This design was run with a modified .lib file in place of the original IHP SG13G2 PDK's. Gate delays, capacitances and power were changed (see the excerpt below), so these are not the results of the original IHP SG13G2. The PDK's .lef, .gds and wire RC files are unchanged.

## src/rtl/urna_voting_fsm.sv

```systemverilog
// urna_voting_fsm - control FSM of an electronic ballot box.
//
// The voter keys in a 4-digit BCD candidate code and then confirms it. On
// confirmation exactly one registered, single-cycle pulse is produced on one
// of the five candidate outputs; these pulses clock the downstream tally
// counters directly, so they always come straight from flops.
//
// Optional feature: define URNA_CANCEL_EN to add the 'cancela' input, which
// discards a partial entry and returns to the first digit.

module urna_voting_fsm #(
    parameter logic [15:0] CODE_ARTHUR  = 16'h1111,
    parameter logic [15:0] CODE_LEANDRO = 16'h2222,
    parameter logic [15:0] CODE_MATEUS  = 16'h3333,
    parameter logic [15:0] CODE_PABLO   = 16'h4444
) (
    input  logic       clock,
    input  logic       reset,
    input  logic [3:0] digit,
    input  logic       valid,
    input  logic       confirma,
    input  logic       finish,
`ifdef URNA_CANCEL_EN
    input  logic       cancela,
`endif
    output logic [2:0] estado,
    output logic [2:0] next_estado,
    output logic [3:0] digito1,
    output logic [3:0] digito2,
    output logic [3:0] digito3,
    output logic [3:0] digito4,
    output logic       votoValido,
    output logic       candidatoArthur,
    output logic       candidatoLeandro,
    output logic       candidatoMateus,
    output logic       candidatoPablo,
    output logic       candidatoNulo
);

    typedef enum logic [2:0] {
        S_DIG1 = 3'd0,
        S_DIG2 = 3'd1,
        S_DIG3 = 3'd2,
        S_DIG4 = 3'd3,
        S_CONF = 3'd4,
        S_VOTE = 3'd5,
        S_END  = 3'd6
    } state_t;

    state_t      state_q;
    state_t      state_d;
    logic [2:0]  stateBits;

    logic [3:0]  digit1_q;
    logic [3:0]  digit2_q;
    logic [3:0]  digit3_q;
    logic [3:0]  digit4_q;

    // Candidate pulse flops, ordered {Arthur, Leandro, Mateus, Pablo, Nulo}.
    logic [4:0]  cand_q;
    logic [4:0]  candSel;

    logic [15:0] code;
    logic        matchArthur;
    logic        matchLeandro;
    logic        matchMateus;
    logic        matchPablo;
    logic        codeKnown;

    logic        digitOk;
    logic        cancelReq;
    logic [3:0]  loadEn;
    logic        clearDigits;
    logic        castVote;

`ifdef URNA_CANCEL_EN
    assign cancelReq = cancela;
`else
    assign cancelReq = 1'b0;
`endif

    assign stateBits = state_q;

    // Code comparison against the four registered candidates.
    assign code         = {digit1_q, digit2_q, digit3_q, digit4_q};
    assign matchArthur  = (code == CODE_ARTHUR);
    assign matchLeandro = (code == CODE_LEANDRO);
    assign matchMateus  = (code == CODE_MATEUS);
    assign matchPablo   = (code == CODE_PABLO);
    assign codeKnown    = matchArthur | matchLeandro | matchMateus | matchPablo;

    // Only keypad values 0..9 are real BCD digits; the rest are dropped.
    assign digitOk = valid && (digit <= 4'd9);

    // Candidate selection; if two codes collide the earlier candidate wins.
    always_comb begin
        candSel = 5'b00000;
        if (matchArthur) begin
            candSel = 5'b10000;
        end else if (matchLeandro) begin
            candSel = 5'b01000;
        end else if (matchMateus) begin
            candSel = 5'b00100;
        end else if (matchPablo) begin
            candSel = 5'b00010;
        end else begin
            candSel = 5'b00001;
        end
    end

    // Next-state and datapath control, honouring finish > cancela > confirma > valid.
    always_comb begin
        state_d     = state_q;
        loadEn      = 4'b0000;
        clearDigits = 1'b0;
        castVote    = 1'b0;
        if (state_q == S_END) begin
            state_d = S_END;
        end else if (stateBits == 3'b111) begin
            state_d     = S_DIG1;
            clearDigits = 1'b1;
        end else if (finish) begin
            state_d = S_END;
            if (state_q == S_VOTE) begin
                clearDigits = 1'b1;
            end
        end else if (cancelReq && (state_q != S_VOTE)) begin
            state_d     = S_DIG1;
            clearDigits = 1'b1;
        end else begin
            case (state_q)
                S_DIG1: begin
                    if (digitOk) begin
                        state_d = S_DIG2;
                        loadEn  = 4'b0001;
                    end
                end
                S_DIG2: begin
                    if (digitOk) begin
                        state_d = S_DIG3;
                        loadEn  = 4'b0010;
                    end
                end
                S_DIG3: begin
                    if (digitOk) begin
                        state_d = S_DIG4;
                        loadEn  = 4'b0100;
                    end
                end
                S_DIG4: begin
                    if (digitOk) begin
                        state_d = S_CONF;
                        loadEn  = 4'b1000;
                    end
                end
                S_CONF: begin
                    if (confirma) begin
                        state_d  = S_VOTE;
                        castVote = 1'b1;
                    end
                end
                S_VOTE: begin
                    state_d     = S_DIG1;
                    clearDigits = 1'b1;
                end
                default: begin
                    state_d = S_DIG1;
                end
            endcase
        end
    end

    // State, digit and candidate-pulse registers; pulses default low every cycle.
    always_ff @(posedge clock or posedge reset) begin
        if (reset) begin
            state_q  <= S_DIG1;
            digit1_q <= 4'd0;
            digit2_q <= 4'd0;
            digit3_q <= 4'd0;
            digit4_q <= 4'd0;
            cand_q   <= 5'b00000;
        end else begin
            state_q <= state_d;
            if (clearDigits) begin
                digit1_q <= 4'd0;
                digit2_q <= 4'd0;
                digit3_q <= 4'd0;
                digit4_q <= 4'd0;
            end else begin
                if (loadEn[0]) digit1_q <= digit;
                if (loadEn[1]) digit2_q <= digit;
                if (loadEn[2]) digit3_q <= digit;
                if (loadEn[3]) digit4_q <= digit;
            end
            if (castVote) begin
                cand_q <= candSel;
            end else begin
                cand_q <= 5'b00000;
            end
        end
    end

    assign estado      = state_q;
    assign next_estado = state_d;

    assign digito1 = digit1_q;
    assign digito2 = digit2_q;
    assign digito3 = digit3_q;
    assign digito4 = digit4_q;

    assign votoValido = ((state_q == S_CONF) || (state_q == S_VOTE)) && codeKnown;

    assign candidatoArthur  = cand_q[4];
    assign candidatoLeandro = cand_q[3];
    assign candidatoMateus  = cand_q[2];
    assign candidatoPablo   = cand_q[1];
    assign candidatoNulo    = cand_q[0];

endmodule

```

## config.mk

```make
export PLATFORM = ihp-sg13g2
export DESIGN_NAME = urna_voting_fsm
export DESIGN_NICKNAME = d
export VERILOG_FILES = /design/src/rtl/urna_voting_fsm.sv
export SDC_FILE = /design/constraint.sdc
export NUM_CORES = 1
export LEC_CHECK = 0
export BUFFER_PORTS_ARGS = -buffer_cell sg13g2_buf_2
export CORE_MARGIN = 20
export CORE_UTILIZATION = 40
export CTS_CLUSTER_SIZE = 8
export DETAILED_ROUTE_END_ITERATION = 8
export LIB_FILES = /design/modified/sg13g2_stdcell_typ_1p20V_25C.lib
export SLEW_MARGIN = 20
export SYNTH_ARGS = -nofsm -noshare
export SYNTH_HDL_FRONTEND = slang
export SYNTH_SLANG_ARGS = --single-unit
```

## constraint.sdc

```tcl
create_clock -name clock -period 0.9 [get_ports clock]
set_input_delay 0.18 -clock clock [delete_from_list [all_inputs] [get_ports clock]]
set_output_delay 0.18 -clock clock [all_outputs]
set_load 0.05 [all_outputs]
```

## ihp-sg13g2_excerpts/config.mk

```make
# Excerpt of ihp-sg13g2/config.mk
# The design's config.mk overrides what is set with ?=.
export DONT_USE_CELLS += \
sg13g2_lgcp_1 \
sg13g2_sighold \
sg13g2_slgcp_1 \
sg13g2_dfrbp_2
export MIN_ROUTING_LAYER    ?= Metal2
export MAX_ROUTING_LAYER    ?= Metal5
```

## ihp-sg13g2_excerpts/tech.lef

```lef
# Excerpt of ihp-sg13g2/lef/sg13g2_tech.lef
LAYER Metal1
  TYPE ROUTING ;
  DIRECTION HORIZONTAL ;
  PITCH 0.42 ;
  WIDTH 0.16 ;
END Metal1
LAYER Metal2
  TYPE ROUTING ;
  DIRECTION VERTICAL ;
  PITCH 0.48 ;
  WIDTH 0.20 ;
END Metal2
LAYER Metal3
  TYPE ROUTING ;
  DIRECTION HORIZONTAL ;
  PITCH 0.42 ;
  WIDTH 0.20 ;
END Metal3
LAYER Metal4
  TYPE ROUTING ;
  DIRECTION VERTICAL ;
  PITCH 0.48 ;
  WIDTH 0.20 ;
END Metal4
LAYER Metal5
  TYPE ROUTING ;
  DIRECTION HORIZONTAL ;
  PITCH 0.42 ;
  WIDTH 0.20 ;
END Metal5
# Excerpt of ihp-sg13g2/lef/sg13g2_stdcell.lef
SITE CoreSite
  CLASS CORE ;
  SIZE 0.48 BY 3.78 ;
END CoreSite
```

## ihp-sg13g2_excerpts/setRC.tcl

```tcl
# Excerpt of ihp-sg13g2/setRC.tcl
# kohm/um and pF/um, for estimates until the routed wires are extracted.
set_layer_rc -layer Metal2 -resistance 2.53519E-03 -capacitance 1.69121E-04
set_layer_rc -layer Metal3 -resistance 1.54329E-03 -capacitance 1.82832E-04
set_layer_rc -layer Metal4 -resistance 6.31424E-04 -capacitance 1.66454E-04
set_layer_rc -layer Metal5 -resistance 6.84051E-04 -capacitance 8.57431E-05
set_wire_rc -signal -resistance 2.07259E-03 -capacitance 1.73072E-04
set_wire_rc -clock -resistance 2.48603E-03 -capacitance 1.44812E-04
```

## ihp-sg13g2_excerpts/modified/cells.lib

```liberty
/* modified .lib (not the original values) */
/* Excerpt of the modified library that the flow read. Cells: for some kinds of gate, the type with
   the most total area after synthesis. Some cells of the worst setup path after synthesis are
   included. Delay tables are given for some arcs of that path, cut to the rows and columns near its
   slews and loads. The other tables are samples, cut to their first index points. Other cells,
   attributes and tables are omitted. */
/* /design/modified/sg13g2_stdcell_typ_1p20V_25C.lib (modified) */
library (sg13g2_stdcell_typ_1p20V_25C) {
  delay_model : table_lookup;
  capacitive_load_unit (1,pf);
  leakage_power_unit : "1pW";
  time_unit : "1ns";
  voltage_unit : "1V";
  input_threshold_pct_fall : 50;
  input_threshold_pct_rise : 50;
  nom_voltage : 1.2;
  output_threshold_pct_fall : 50;
  output_threshold_pct_rise : 50;
  slew_lower_threshold_pct_fall : 20;
  slew_lower_threshold_pct_rise : 20;
  slew_upper_threshold_pct_fall : 80;
  slew_upper_threshold_pct_rise : 80;
  power_lut_template (POWER_7x7ds1) {
    variable_1 : input_transition_time;
    variable_2 : total_output_net_capacitance;
  }
  lu_table_template (TIMING_DELAY_7x7ds1) {
    variable_1 : input_net_transition;
    variable_2 : total_output_net_capacitance;
  }
  power_lut_template (passive_POWER_7x1ds1) {
    variable_1 : input_transition_time;
  }
  cell (sg13g2_a21oi_1) {
    area : 9.072;
    cell_leakage_power : 214.072;
    pin (Y) {
      direction : "output";
      function : "!((A1*A2)+B1)";
    }
    pin (A1) {
      direction : "input";
      capacitance : 0.00250155;
    }
    pin (A2) {
      direction : "input";
      capacitance : 0.00253108;
    }
    pin (B1) {
      direction : "input";
      capacitance : 0.00238898;
    }
  }
  cell (sg13g2_a21oi_2) {
    area : 14.5152;
    pin (Y) {
      direction : "output";
      function : "!((A1*A2)+B1)";
      timing () {
        related_pin : "A2";
        timing_sense : negative_unate;
        timing_type : combinational;
        cell_rise (TIMING_DELAY_7x7ds1) {
          index_1 ("0.0186, 0.0966");
          index_2 ("0.0468, 0.078");
          values ( \
            "0.157865, 0.234645", \
            "0.186028, 0.262916" \
          );
        }
      }
    }
    pin (A1) {
      direction : "input";
      capacitance : 0.00482482;
    }
    pin (A2) {
      direction : "input";
      capacitance : 0.00504663;
    }
    pin (B1) {
      direction : "input";
      capacitance : 0.00468129;
    }
  }
  cell (sg13g2_and4_1) {
    area : 14.5152;
    cell_leakage_power : 217.23;
    pin (X) {
      direction : "output";
      function : "(A*B*C*D)";
      timing () {
        related_pin : "A";
        timing_sense : positive_unate;
        timing_type : combinational;
        cell_rise (TIMING_DELAY_7x7ds1) {
          index_1 ("0.0186, 0.0966");
          index_2 ("0.001, 0.0234, 0.039");
          values ( \
            "0.0659941, 0.114057, 0.140486", \
            "0.0834388, 0.1319, 0.158282" \
          );
        }
      }
    }
    pin (A) {
      direction : "input";
      capacitance : 0.0020854;
    }
    pin (B) {
      direction : "input";
      capacitance : 0.0021963;
    }
    pin (C) {
      direction : "input";
      capacitance : 0.00219225;
    }
    pin (D) {
      direction : "input";
      capacitance : 0.00219925;
    }
  }
  cell (sg13g2_buf_1) {
    area : 7.2576;
    cell_leakage_power : 188.642;
    pin (X) {
      direction : "output";
      function : "A";
      timing () {
        related_pin : "A";
        timing_sense : positive_unate;
        timing_type : combinational;
        cell_rise (TIMING_DELAY_7x7ds1) {
          index_1 ("0.0186, 0.0966, 0.174");
          index_2 ("0.001, 0.0234, 0.039");
          values ( \
            "0.0337966, 0.0784142, 0.108046", \
            "0.0564225, 0.101475, 0.131155", \
            "0.0705758, 0.11613, 0.145753" \
          );
        }
      }
    }
    pin (A) {
      direction : "input";
      capacitance : 0.00194652;
    }
  }
  cell (sg13g2_dfrbpq_1) {
    area : 48.9888;
    cell_leakage_power : 724.933;
    pin (Q) {
      direction : "output";
      function : "IQ";
      timing () {
        related_pin : "CLK";
        timing_sense : non_unate;
        timing_type : rising_edge;
        cell_fall (TIMING_DELAY_7x7ds1) {
          index_1 ("0.0186, 0.0966, 0.174");
          index_2 ("0.0234, 0.039, 0.0648");
          values ( \
            "0.190297, 0.221795, 0.273782", \
            "0.224636, 0.256259, 0.308218", \
            "0.247617, 0.279205, 0.331148" \
          );
        }
      }
    }
    pin (CLK) {
      direction : "input";
      capacitance : 0.00243732;
      internal_power () {
        rise_power (passive_POWER_7x1ds1) {
          index_1 ("0.0186, 0.0966");
          values ( \
            "0.0086165, 0.00831519" \
          );
        }
      }
    }
    pin (D) {
      direction : "input";
      capacitance : 0.00124927;
    }
    pin (RESET_B) {
      direction : "input";
      capacitance : 0.00447626;
    }
    ff (IQ,IQN) {
      clear : "RESET_B'";
      clocked_on : "CLK";
      next_state : "D";
    }
  }
  cell (sg13g2_inv_1) {
    area : 5.4432;
    cell_leakage_power : 67.4134;
    pin (Y) {
      direction : "output";
      function : "!(A)";
      timing () {
        related_pin : "A";
        timing_sense : negative_unate;
        timing_type : combinational;
        cell_rise (TIMING_DELAY_7x7ds1) {
          index_1 ("0.0186, 0.0966, 0.174");
          index_2 ("0.001, 0.0234");
          values ( \
            "0.0123388, 0.0509381", \
            "0.0239, 0.0764274", \
            "0.0296756, 0.096618" \
          );
        }
      }
    }
    pin (A) {
      direction : "input";
      capacitance : 0.00272408;
    }
  }
  cell (sg13g2_nand3_1) {
    area : 9.072;
    cell_leakage_power : 181.344;
    pin (Y) {
      direction : "output";
      function : "!(A*B*C)";
      timing () {
        related_pin : "C";
        timing_sense : negative_unate;
        timing_type : combinational;
        cell_fall (TIMING_DELAY_7x7ds1) {
          index_1 ("0.0966, 0.174");
          index_2 ("0.001, 0.0234, 0.039");
          values ( \
            "0.0654854, 0.176773, 0.250581", \
            "0.0789123, 0.197645, 0.272425" \
          );
        }
      }
      internal_power () {
        related_pin : "C";
        rise_power (POWER_7x7ds1) {
          index_1 ("0.0186, 0.0966");
          index_2 ("0.001, 0.0234, 0.039");
          values ( \
            "0.00272419, 0.002738, 0.00269211", \
            "0.00247827, 0.00261441, 0.0026077" \
          );
        }
      }
    }
    pin (A) {
      direction : "input";
      capacitance : 0.00239021;
    }
    pin (B) {
      direction : "input";
      capacitance : 0.00249788;
    }
    pin (C) {
      direction : "input";
      capacitance : 0.00247271;
    }
  }
  cell (sg13g2_nor4_2) {
    area : 21.7728;
    cell_leakage_power : 247.423;
    pin (Y) {
      direction : "output";
      function : "!(A+B+C+D)";
      timing () {
        related_pin : "A";
        timing_sense : negative_unate;
        timing_type : combinational;
        cell_rise (TIMING_DELAY_7x7ds1) {
          index_1 ("0.0966, 0.174");
          index_2 ("0.001, 0.0468");
          values ( \
            "0.120261, 0.362666", \
            "0.134916, 0.379856" \
          );
        }
      }
    }
    pin (A) {
      direction : "input";
      capacitance : 0.00627718;
    }
    pin (B) {
      direction : "input";
      capacitance : 0.0062317;
    }
    pin (C) {
      direction : "input";
      capacitance : 0.00618255;
    }
    pin (D) {
      direction : "input";
      capacitance : 0.00603203;
    }
  }
  cell (sg13g2_o21ai_1) {
    area : 9.072;
    cell_leakage_power : 176.03;
    pin (Y) {
      direction : "output";
      function : "!((A1+A2)*B1)";
      timing () {
        related_pin : "A1";
        timing_sense : negative_unate;
        timing_type : combinational;
        cell_rise (TIMING_DELAY_7x7ds1) {
          index_1 ("0.0186, 0.0966");
          index_2 ("0.001, 0.0234, 0.039");
          values ( \
            "0.0528048, 0.176665, 0.261477", \
            "0.0753252, 0.202265, 0.287301" \
          );
        }
      }
      internal_power () {
        related_pin : "B1";
        rise_power (POWER_7x7ds1) {
          index_1 ("0.0186, 0.0966");
          index_2 ("0.001, 0.0234, 0.039");
          values ( \
            "0.00191602, 0.00249704, 0.00248842", \
            "0.0017425, 0.00223001, 0.0022741" \
          );
        }
      }
    }
    pin (A1) {
      direction : "input";
      capacitance : 0.00320297;
    }
    pin (A2) {
      direction : "input";
      capacitance : 0.00317357;
    }
    pin (B1) {
      direction : "input";
      capacitance : 0.00304915;
    }
  }
  cell (sg13g2_or4_1) {
    area : 14.5152;
    cell_leakage_power : 201.057;
    pin (X) {
      direction : "output";
      function : "(A+B+C+D)";
      timing () {
        related_pin : "A";
        timing_sense : positive_unate;
        timing_type : combinational;
        cell_rise (TIMING_DELAY_7x7ds1) {
          index_1 ("0.0186, 0.0966, 0.174");
          index_2 ("0.001, 0.0234, 0.039");
          values ( \
            "0.047285, 0.0960337, 0.126963", \
            "0.077441, 0.126083, 0.157023", \
            "0.0982793, 0.147785, 0.178613" \
          );
        }
      }
    }
    pin (A) {
      direction : "input";
      capacitance : 0.00269136;
    }
    pin (B) {
      direction : "input";
      capacitance : 0.00259704;
    }
    pin (C) {
      direction : "input";
      capacitance : 0.00256297;
    }
    pin (D) {
      direction : "input";
      capacitance : 0.00247758;
    }
  }
}
```

The following results are with the modified .lib, not the original.
Cells and area after synthesis, for the excerpt's cell types
{"lib_cell": "dfrbpq_1", "count": 24, "total_area_um2": 1175.7}
{"lib_cell": "o21ai_1", "count": 20, "total_area_um2": 181.4}
{"lib_cell": "nand3_1", "count": 19, "total_area_um2": 172.4}
{"lib_cell": "and4_1", "count": 3, "total_area_um2": 43.5}
{"lib_cell": "nor4_2", "count": 2, "total_area_um2": 43.5}
{"lib_cell": "inv_1", "count": 7, "total_area_um2": 38.1}
{"lib_cell": "buf_1", "count": 4, "total_area_um2": 29.0}
{"lib_cell": "a21oi_1", "count": 2, "total_area_um2": 18.1}
{"lib_cell": "a21oi_2", "count": 1, "total_area_um2": 14.5}
{"lib_cell": "or4_1", "count": 1, "total_area_um2": 14.5}
{"lib_cell": "types not in the excerpt (15)", "count": 38, "total_area_um2": 361.0}
{"lib_cell": "total", "count": 121, "total_area_um2": 2092.0}

Worst setup path after synthesis, arc by arc
No wires, ideal clock.
{"block": "synth_launch", "path_kind": "register to output", "launch_clock_arrival_ns": 0.0000}
{"lib_cell": "dfrbpq_1", "pins": "CLK to Q", "edge_in_out": "rise to fall", "input_slew_ns": 0.0000, "fanout": 4, "output_load_pF": 0.0608, "cell_delay_ns": 0.2575, "t_out_ns": 0.2575}
{"lib_cell": "nor4_2", "pins": "A to Y", "edge_in_out": "fall to rise", "input_slew_ns": 0.1730, "fanout": 3, "output_load_pF": 0.0079, "cell_delay_ns": 0.1716, "t_out_ns": 0.4292}
{"lib_cell": "nand3_1", "pins": "C to Y", "edge_in_out": "rise to fall", "input_slew_ns": 0.1276, "fanout": 3, "output_load_pF": 0.0088, "cell_delay_ns": 0.1106, "t_out_ns": 0.5397}
{"lib_cell": "a21o_1", "pins": "B1 to X", "edge_in_out": "fall to fall", "input_slew_ns": 0.0833, "fanout": 2, "output_load_pF": 0.0071, "cell_delay_ns": 0.1146, "t_out_ns": 0.6543}
{"lib_cell": "a21oi_2", "pins": "A2 to Y", "edge_in_out": "fall to rise", "input_slew_ns": 0.0341, "fanout": 1, "output_load_pF": 0.0500, "cell_delay_ns": 0.1714, "t_out_ns": 0.8256}
{"block": "synth_capture", "t_arrival_ns": 0.8256, "required_ns": 0.7200, "path_slack_ns": -0.1056}

The following results are with the modified .lib, not the original.
==> impl_metrics.toml <==
[outcome]
status = "complete, but fails checks"
violations = "setup timing"

[synthesis]
synth.ff_latch_count = 24
synth_xor_area_share_pct = 0
synthCells = 121
synthesis.area_um2 = 2090
synth.avg_cell_area_um2 = 17.3
synth_top_area_cell = "dfrbpq_1"
synth_simple_gate_area_share_pct = 28.4
synth_compound_area_share_pct = 11.4
synth_flop_cell = "dfrbpq_1"
syn-num-nets = 130
synth.most_common_cell = "dfrbpq_1"
synth_comb_area_leader = "simple AND/OR/NAND/NOR gates"
ys_top_cells_by_count = "24 x dfrbpq_1, 20 x o21ai_1, 19 x nand3_1"
synth_top_area_share_pct = 56.2
synth_mux_area_share_pct = 0
yosys-top-cells-area = "dfrbpq_1 56%, o21ai_1 8.7%, nand3_1 8.2%"
yosys_warnings = 1
ys_seq_area_share_pct = 56.2
synthDistinctLibCells = 25

[sta]
slew_headroom_pct = 93.4
worst_pin_slew_ps = 166
rsz0062_at_grt = "true"
report.final.setup_viol = 1
skew_ps = 2.29
hold_viol = 0
hold_slack_ps = 178
fin_crit_sh_pct = 113
setup_slack_ps = -117
max_freq_ghz = 0.983
period_needed_ps = 1020
fin_setup_tns_ps = -117
slew_violations = 0
drv_fanout = 0

[power]
peakVddDrop_mv = 13.3
leakage_nw = 176
p_per_area_nw_per_um2 = 1280

[layout]
seq_area_um2 = 1200
drive_gt1_share_pct = 37.4
nNetsFinal = 199
area_delta_synth_final_pct = 33.0
fillCellCount = 273
antenna_cells = 0
multiInputGateArea_um2 = 864
final_area_um2 = 2780

[grt]
grt_pass1_wl_um = 7440
track_usage_pct = 5.46
grt_max_degree = 9
antenna_found_initial = 0
grt_pass1_vias = 1146
overflow = 0

[clock_tree]
clockBufferDepth = 2
path_clk_slew_ps = 30
cts_tree = "done"
holdBufCountCts = 0
clk_latency_ps = 120
cts_made_buffers = 5
cts.sinks = 24
htreeDepth = 2
cts_root_buf = "buf_4"

[detailed_routing]
drt_wl_total_um = 4890
routed-wl-metal3_um = 2020
wl_per_cell_um = 25.7
route.metal4.wl_um = 165
firstDrtPassIters = 4
drt-metal2-wl_um = 2710
ant_nets = 0
viasPerCell = 6.15
drc_errors = 0
vias = 1168
drt_iter0_markers = 62

[floorplanning]
num_rows = 18
num_tap_cells = 0
die_h_um = 112
dieArea_um2 = 12600
start_util_pct = 42.7
die_w_um = 112
pin_count = 37
core-area_um2 = 4900

[placed_design]
gp_congestion = 0.493
io_buffers = 36
place_area_um2 = 2530
hpwl_um = 3650

[run]
cap_violations = 0

[setup_path]
critPathLaunchType = "register"
critPathMaxStageDelay_ps = 170
required_ps = 720
cp-end-kind = "output pin"
path_cells = "nor4_2, nand3_1, a21o_1, a21oi_2, buf_8"
critPathSlowestCell = "dfrbpq_2"
crit_type = "reg -> out"
crit_path_max_fanout = 3
crit_arrival_ps = 840

[worst_hold_path]
hold_path_class = "in -> reg"
stage by stage:
step                cells  setup slack (ps)  power (mW)  util [%]
floorplan             121             -31.8        2.55         -
global placement      168              49.9        2.98      51.6
CTS                   185             -72.4        3.50      55.7
finish                190              -117        3.56      56.8
global route          190              -159        3.73      56.8
detailed placement    168              26.4        3.01      51.6
report_power, final:
part / total [mW] / switching, mW / internal [mW]
clock network: 0.427 / 0.215 / 0.212
logic: 1.50 / 0.999 / 0.496
registers: 1.63 / 0.181 / 1.45
total: 3.56 / 1.39 / 2.16
state kept, by name (all words and copies together) (netlist names):
register  flops
cand_q        5
digito1       4
digito4       4
digito3       4
estado        3
digito2       4
timing repair:
action | CTS | global route
pin swaps | 4 | 5
resized for setup | 8 | 3
setup buffers | 10 | 9
setup endpoints to repair | 2 | 4
kinds of logic (layout without fill, tap and decap cells):
family	after synthesis	count (layout)
flops	24	24
compound gates	25	25
buf+inv	13	82
simple gates	59	59
per-layer routing:
layer   vias up  part of all wire (%)  global-route usage [%]
Metal3       39                    41                    7.96
Metal1      598                     -                       -
Metal2      531                    55                    14.6
Metal5        -                     0                       0
Metal4        0                   3.4                   0.194
worst paths after layout:
kind,from,end,slack [ps],cells past startpoint
min in group asynchronous,reset,digito2[0],260,2
max in group asynchronous,reset,digito4[3],450,3
worst min register to register,digito1[1],digito1[1],260,2
worst min-delay path,confirma,cand_q[0],180,2
worst max register to register,digito4[2],cand_q[3],50,7
worst max-delay path,digito4[2],votoValido,-120,5
layout by cell type (no fill, tap or decap):
cell type  count
nand2_2        3
inv_1          7
a22oi_1        1
buf_2         36
buf_8          2
o21ai_1       20
and2_1         2
or2_1          1
nor2_1         1
buf_1         32
a21oi_1        1
nor2b_1        1
a21o_1         1
dfrbpq_2      15
nor3_2         3
nand4_1        4
nor4_1         3
nand2_1       11
dfrbpq_1       9
nand2b_2       1
and4_2         2
or4_1          1
buf_4          5
a21oi_2        2
nor4_2         2
and4_1         3
nor3_1         2
nand3_1       19
critical path, delay by kind of cell (launching register included):
family / cells / cell delay [ps]
flip-flops: 1 / 170
buffers and inverters: 1 / 60
AO/OA/AOI/OAI: 2 / 200
AND/OR/NAND/NOR: 2 / 280
area by class of cell:
| type | instances | share of cell area (%) |
|---|---|---|
| sequential | 24 | 43.2 |
| multi-input combinational | 84 | 31.0 |
| timing repair buffer | 68 | 21.3 |
| clock buffer | 7 | 3.13 |
| inverter | 7 | 1.37 |
Note: power is estimated with default switching activity, not from simulation.
